`config.mk`:
```
export PLATFORM = ihp-sg13g2
export DESIGN_NAME = image_mem_reader
export DESIGN_NICKNAME = d
export VERILOG_FILES = /design/src/rtl/image_mem_reader.sv
export SDC_FILE = /design/constraint.sdc
export NUM_CORES = 1
export LEC_CHECK = 0
export BUFFER_PORTS_ARGS = -buffer_cell sg13g2_buf_4
export CAP_MARGIN = 20
export CORE_MARGIN = 30
export CORE_UTILIZATION = 47
export DETAILED_ROUTE_END_ITERATION = 8
export GPL_ROUTABILITY_DRIVEN = 0
export PLACE_DENSITY = 0.71
export SETUP_SLACK_MARGIN = 0.1
export SLEW_MARGIN = 20
export SYNTH_ARGS = -nofsm -noshare
export SYNTH_HDL_FRONTEND = slang
export SYNTH_SLANG_ARGS = --single-unit
export TNS_END_PERCENT = 100
```
`constraint.sdc`:
```
create_clock -name clk -period 1.5 [get_ports clk]
set_input_delay 0 -clock clk [delete_from_list [all_inputs] [get_ports clk]]
set_output_delay 0 -clock clk [all_outputs]
set_load 0.1 [all_outputs]
```
`src/rtl/image_mem_reader.sv`:
```
// Streaming read initiator: sweeps NUM_PIXELS bytes from BASE_ADDR out of the image memory onto a valid/ready stream.
// Optional running checksum of transferred bytes is built only when IMG_READER_CHECKSUM_EN is defined.
module image_mem_reader #(
  parameter int ADDR_W     = 18,
  parameter int DATA_W     = 8,
  parameter int NUM_PIXELS = 40000,
  parameter int BASE_ADDR  = 0
) (
  input  logic              clk,
  input  logic              reset,
  input  logic              start,
  output logic [ADDR_W-1:0] mem_a,
  output logic              mem_we,
  input  logic [DATA_W-1:0] mem_rd,
  output logic [DATA_W-1:0] out_data,
  output logic              out_valid,
  input  logic              out_ready,
  output logic              out_last,
  output logic              busy,
  output logic              done,
  output logic [15:0]       checksum
);

  typedef enum logic [1:0] {IDLE, PRIME, STREAM, DONE} state_t;

  localparam logic [ADDR_W-1:0] BASE     = ADDR_W'(BASE_ADDR);
  localparam logic [ADDR_W:0]   NPIX     = (ADDR_W+1)'(NUM_PIXELS);
  localparam logic [ADDR_W:0]   LAST_IDX = NPIX - 1'b1;

  state_t          state;
  logic [ADDR_W:0] idx, idx_nx, idx_cl;
  logic            xfer;

  assign mem_we = 1'b0;
  assign xfer   = out_valid && out_ready;
  assign idx_nx = idx + 1'b1;
  // Address tracks idx but parks on the final pixel once everything has been captured.
  assign idx_cl = (idx_nx > LAST_IDX) ? LAST_IDX : idx_nx;

  always_ff @(posedge clk or posedge reset) begin
    if (reset) begin
      state     <= IDLE;
      mem_a     <= BASE;
      idx       <= '0;
      out_data  <= '0;
      out_valid <= 1'b0;
      out_last  <= 1'b0;
      busy      <= 1'b0;
      done      <= 1'b0;
    end else begin
      case (state)
        IDLE: begin
          mem_a <= BASE;
          if (start) begin
            state <= PRIME;
            idx   <= '0;
            busy  <= 1'b1;
          end
        end
        PRIME: begin
          out_data  <= mem_rd;
          out_valid <= 1'b1;
          out_last  <= (NPIX == 1);
          idx       <= idx_nx;
          mem_a     <= BASE + idx_cl[ADDR_W-1:0];
          state     <= STREAM;
        end
        STREAM: begin
          if (xfer) begin
            if (out_last) begin
              out_valid <= 1'b0;
              out_last  <= 1'b0;
              busy      <= 1'b0;
              done      <= 1'b1;
              state     <= DONE;
            end else begin
              // mem_rd already reflects the address presented this cycle.
              out_data <= mem_rd;
              idx      <= idx_nx;
              out_last <= (idx_nx == NPIX);
              mem_a    <= BASE + idx_cl[ADDR_W-1:0];
            end
          end
        end
        default: begin
          done  <= 1'b0;
          mem_a <= BASE;
          state <= IDLE;
        end
      endcase
    end
  end

`ifdef IMG_READER_CHECKSUM_EN
  always_ff @(posedge clk or posedge reset) begin
    if (reset)
      checksum <= '0;
    else if (state == IDLE && start)
      checksum <= '0;
    else if (state == STREAM && xfer)
      checksum <= checksum + 16'(out_data);
  end
`else
  assign checksum = '0;
`endif

endmodule

```
== Word-level counts from Yosys, hierarchy flattened ==
Cells that the tools add are included.

* Order comparisons: 1
* Reductions and logical operators: 14
* Eq/ne operators: 7
* Add/sub/neg operators: 1
* Bitwise logic cells: 1
* Mux-type cells: 26

{| class="wikitable"
|+ Operators by type and width
! operator !! number
|-
| two-way mux 19 bit || 3
|-
| one-hot mux 19 bit (3 select lines) || 1
|-
| two-way mux 18 bit || 3
|-
| one-hot mux 18 bit (2 select lines) || 1
|-
| adder 19 x 1 -> 19 bit, second input constant || 1
|-
| == test 19 x 16 -> 1 bit, second input constant || 1
|-
| greater-than comparator 19 x 16 -> 1 bit, second input constant || 1
|-
| two-way mux 8 bit || 2
|-
| one-hot mux 8 bit (2 select lines) || 1
|-
| AND reduction 3 bit || 4
|-
| != test 2 bit, second input constant || 4
|-
| one-hot mux 1 bit (2 select lines) || 4
|-
| AND reduction 4 bit || 2
|-
| two-way mux 1 bit || 7
|-
| two-way mux 2 bit || 3
|-
| one-hot mux 2 bit (3 select lines) || 1
|-
| AND reduction 2 bit || 2
|-
| nonzero test 2 bit || 2
|-
| nonzero test 3 bit || 1
|-
| == test 2 x 1 -> 1 bit, second input constant || 1
|-
| == test 2 bit, second input constant || 1
|-
| zero test 2 bit || 1
|-
| OR reduction 2 bit || 1
|-
| logical AND 1 bit || 1
|-
| inverter 1 bit || 1
|}

* Logic and storage cells: 58
* Output and inout port bits: 47
* Input port bits: 12
* Bits in registers: 51

== Depth between registers and ports, before layout ==
* Word-level depth: 6
* Gate-level depth with buffers: 9
* Mapped depth without buffers: 6

== Least setup slack after synthesis ==
Ideal clock, no wire load.

* Path type: flip-flop to flip-flop
* From: register out_valid
* To: register idx[6]
* Slack: 36 ps
* Setup time: 124 ps
* Data arrival time: 1340 ps
* Stages on the path, launching flop included: 9
* Data required time: 1376 ps
* Buffers on the path: 3
* Cell sequence: dfrbpq_1 > nand3b_1 > and2_1 > buf_4 > nand2b_1 > buf_1 > buf_2 > o21ai_1 > o21ai_1

* Longest elaborated chain between the ends: 3

{| class="wikitable"
|+ Ends and longest elaborated chain
! element !! RTL line !! source
|-
| from (decl) || 16 || <nowiki>output logic out_valid,</nowiki>
|-
| from (signal assigned) || 46 || <nowiki>out_valid <= 1'b0;</nowiki>
|-
| from (signal assigned) || 62 || <nowiki>out_valid <= 1'b1;</nowiki>
|-
| from (signal assigned) || 71 || <nowiki>out_valid <= 1'b0;</nowiki>
|-
| logical AND 1 bit || 35 || <nowiki>assign xfer = out_valid && out_ready;</nowiki>
|-
| != test 2 bit (no line) || - ||
|-
| AND reduction 4 bit (no line) || - ||
|-
| to (signal assigned) || 64 || <nowiki>idx <= idx_nx;</nowiki>
|-
| to (signal assigned) || 79 || <nowiki>idx <= idx_nx;</nowiki>
|-
| to (decl) || 31 || <nowiki>logic [ADDR_W:0] idx, idx_nx, idx_cl;</nowiki>
|}

Every way passes these cells.
A chain may end at the register's enable or synchronous reset.

== Worst setup path after layout ==
* From: register idx[9]
* To: register idx[14]

* Longest elaborated chain between the ends: 4

{| class="wikitable"
|+ Ends and longest elaborated chain
! element !! RTL line !! source
|-
| adder 19 x 1 -> 19 bit (*) || 36 || <nowiki>assign idx_nx = idx + 1'b1;</nowiki>
|-
| two-way mux 19 bit || 70 || <nowiki>if (out_last) begin</nowiki>
|-
| two-way mux 19 bit || 69 || <nowiki>if (xfer) begin</nowiki>
|-
| one-hot mux 19 bit (3 select lines) (*) || 51 || <nowiki>case (state)</nowiki>
|}

Mark *: on every way between the ends. The rest lies on a longest branch, timed or not. The select of a mux whose other input is x is not followed.

==> results.py <==
metrics = {
    "floorplanning": {
        "row_count": 26,
        "die_h_um": 161,
        "ios": 59,
        "tap-cell-count": 0,
        "fp.dieW_um": 161,
        "core_region_area_sq_um": 9910,
        "initial_core_util": 0.484,
        "die-area_sq_um": 25900,
    },
    "synthesis": {
        "synth_area_leaders": "dfrbpq_1 (50%), o21ai_1 (6.0%), nand2_1 (4.4%)",
        "ys.flop_type": "dfrbpq_1",
        "yosysSeqAreaShare": 0.500,
        "yosysWarnings": 1,
        "ys_seq_elements": 49,
        "synth.most_common_cell": "dfrbpq_1",
        "synth.distinct_cells": 31,
        "avgSynthCellArea_sq_um": 16.5,
        "yosys.area.top_type": "dfrbpq_1",
        "synth_top_area_share": 0.500,
        "synth_common_cells": "dfrbpq_1 (49), o21ai_1 (32), nand2_1 (29)",
        "postSynthCellCount": 290,
        "syn-cell-area_sq_um": 4800,
    },
    "cells_and_area": {
        "fill_cells": 545,
        "layout.cells.non_filler": 387,
        "num_antenna_cells": 0,
        "final_area_sq_um": 5940,
        "layout.area.seq_sq_um": 2410,
        "drive_gt1_frac": 0.178,
        "utilization": 0.599,
        "area_growth_pct": 23.7,
        "final_nets": 394,
        "multi_input_area_sq_um": 2050,
    },
    "timing": {
        "report.final.setup_viol": 0,
        "fin_ws_ps": 159,
        "worst_slew_pin_slew_ps": 291,
        "fanout_violations": 0,
        "rsz0062_at_grt": "true",
        "finClkSkew_ps": 3.09,
        "fin_setup_tns_ps": 0,
        "layout_min_cycle_time_ps": 1340,
        "drv_slew": 0,
        "slew_headroom": 0.884,
        "period_share": 0.894,
        "hold_viol": 0,
        "fmaxAchievable_mhz": 746,
    },
    "routing": {
        "avgViaCountPerCell": 6.01,
        "drt-initial-drc-count": 131,
        "wl_per_cell_um": 26.2,
        "vias": 2327,
        "post-route-drc-count": 0,
        "ant_nets": 0,
        "first_pass_iters": 4,
        "wl_mm": 10.1,
    },
    "worst_setup_path": {
        "critPathCaptureType": "flip-flop",
        "worst_ep_arrival_time_ps": 1450,
        "slowest_delay_ps": 250,
        "crit_required_ps": 1610,
        "r2r_cells": 8,
        "cp_max_fo": 6,
        "path_cells": "nand4_1, buf_4, buf_1, nor4_1, buf_1, a21oi_1, o21ai_1, o21ai_1",
        "worst-setup-path-type": "reg2reg",
        "worst-r2r-setup-slack_ps": 160,
        "cp_slowest_cell": "nor4_1",
        "regToRegStartpoint": "idx[9]$_DFFE_PP0P_",
        "startpoint_type": "flip-flop",
        "reg2reg_to": "idx[14]$_DFFE_PP0P_",
    },
    "flow_run": {
        "maxCapViolCount": 0,
    },
    "placement": {
        "dpl.hpwl_mm": 7.78,
        "io_buffers": 39,
        "post-place-ws_ps": 91.6,
        "dp.cells": 351,
        "place_area_sq_um": 5480,
    },
    "global_route": {
        "overflow": 0,
        "grt_pass1_vias": 2299,
        "grt_max_degree": 9,
        "antenna_found_initial": 0,
        "grtUsageTotal": 0.0515,
        "grt_pass1_wl_mm": 15.2,
    },
    "clock_tree": {
        "clkLatencyLatePin_ps": 230,
        "cts_root_buf": "buf_4",
        "clk_pin_slew_worst_paths_ps": 50,
        "cts.path.max_buffers": 2,
        "cts_tree": "built",
        "numCtsBuffers": 9,
        "clock_sinks": 49,
        "htreeDepth": 3,
    },
    "power_and_ir_drop": {
        "peakVddDrop_mv": 6.33,
        "leakage_nw": 280,
        "power_density_nw_per_um2": 722,
    },
    "hold_path": {
        "hold_path_class": "in2async",
    },
    "run_status": {
        "status": "finished, final reports clean",
    },
}
[kinds of logic after synthesis]
kind of cell | share of synthesized area
compound gates | 0.155
buf+inv | 0.0768
simple gates | 0.196
other cells | 0.00151
mux | 0.0340
xor+xnor | 0.0363
flops | 0.500
[area by class of cell]
cell class / count / share of cell area
clock buffers: 9 / 0.0220
clock inverters: 7 / 0.00642
inverters: 8 / 0.00733
multi-input cells: 197 / 0.345
flip-flops and latches: 49 / 0.405
tie cells: 19 / 0.0232
repair buffers: 98 / 0.191
[where the power goes]
part / total [mW] / switching, mW / internal [mW]
clock network: 0.519 / 0.284 / 0.235
logic: 1.64 / 1.12 / 0.526
registers: 2.12 / 0.0777 / 2.05
[registers in the layout, summed over array words and instances (netlist names)]
| signal | count |
|---|---|
| out_valid | 1 |
| busy | 1 |
| mem_a | 16 |
| out_last | 1 |
| state | 2 |
| idx | 19 |
| done | 1 |
| out_data | 8 |
[layout by cell type, fill, tap and decap left out]
cell,count
buf_4,49
dfrbpq_1,46
buf_1,38
o21ai_1,32
nand2_1,28
tielo,19
a21oi_1,18
inv_1,15
nand3_1,15
a21o_1,12
dlygate4sd3_1,11
nor3_1,10
a22oi_1,10
nand2b_1,10
mux2_1,9
xor2_1,8
buf_2,8
nand4_1,7
nor2_1,7
and2_1,5
nor4_1,4
xnor2_1,4
dfrbpq_2,3
nand2b_2,2
a221oi_1,2
nand3b_1,2
and4_1,2
nor4_2,2
or3_1,2
nor2b_2,1
and3_1,1
and4_2,1
nor2b_1,1
nor3_2,1
nand2_2,1
buf_8,1
[per-layer routing]
metal	global-route usage	share of wire	up-vias	routed length, um
Metal1	-	-	1215	-
Metal2	0.129	0.53	1062	5320
Metal3	0.0816	0.44	48	4480
Metal4	0.000346	0.027	2	274
Metal5	0	0.0049	-	50
[repair_timing]
item	4_1_cts	5_1_grt
setup buffers	1	8
pin swaps	1	5
setup endpoints to repair	5	28
endpoints found under the hold margin	11	0
hold buffers	11	0
cloned	0	0
resized for setup	2	7
[critical path: cells and delay by family (launching register included)]
kind	cells	cell delay (ps)
AO/OA/AOI/OAI	3	200
buffers and inverters	3	380
flip-flops	1	240
AND/OR/NAND/NOR	2	400
[worst max path at each step]
stage | start | endpoint | slack [ps] | cells past startpoint
2_1_floorplan | idx[8]$_DFFE_PP0P_ | mem_a[11]$_DFFE_PP0P_ | 170 | 7
3_3_place_gp | idx[3]$_DFFE_PP0P_ | idx[16]$_DFFE_PP0P_ | 120 | 6
3_5_place_dp | idx[7]$_DFFE_PP0P_ | mem_a[11]$_DFFE_PP0P_ | 90 | 6
4_1_cts | idx[3]$_DFFE_PP0P_ | mem_a[11]$_DFFE_PP0P_ | 110 | 7
5_1_grt | state[0]$_DFFE_PP0P_ | idx[11]$_DFFE_PP0P_ | 100 | 7
6_report | idx[9]$_DFFE_PP0P_ | idx[14]$_DFFE_PP0P_ | 160 | 8
[metrics by stage]
step / total power, mW / hold slack, ps
3_5_place_dp: 3.73 / 195
3_3_place_gp: 3.71 / 189
5_1_grt: 4.48 / 45.2
2_1_floorplan: 3.30 / 112
6_report: 4.29 / 56.5
4_1_cts: 4.27 / 46.0
(Power assumes the default switching activity.)
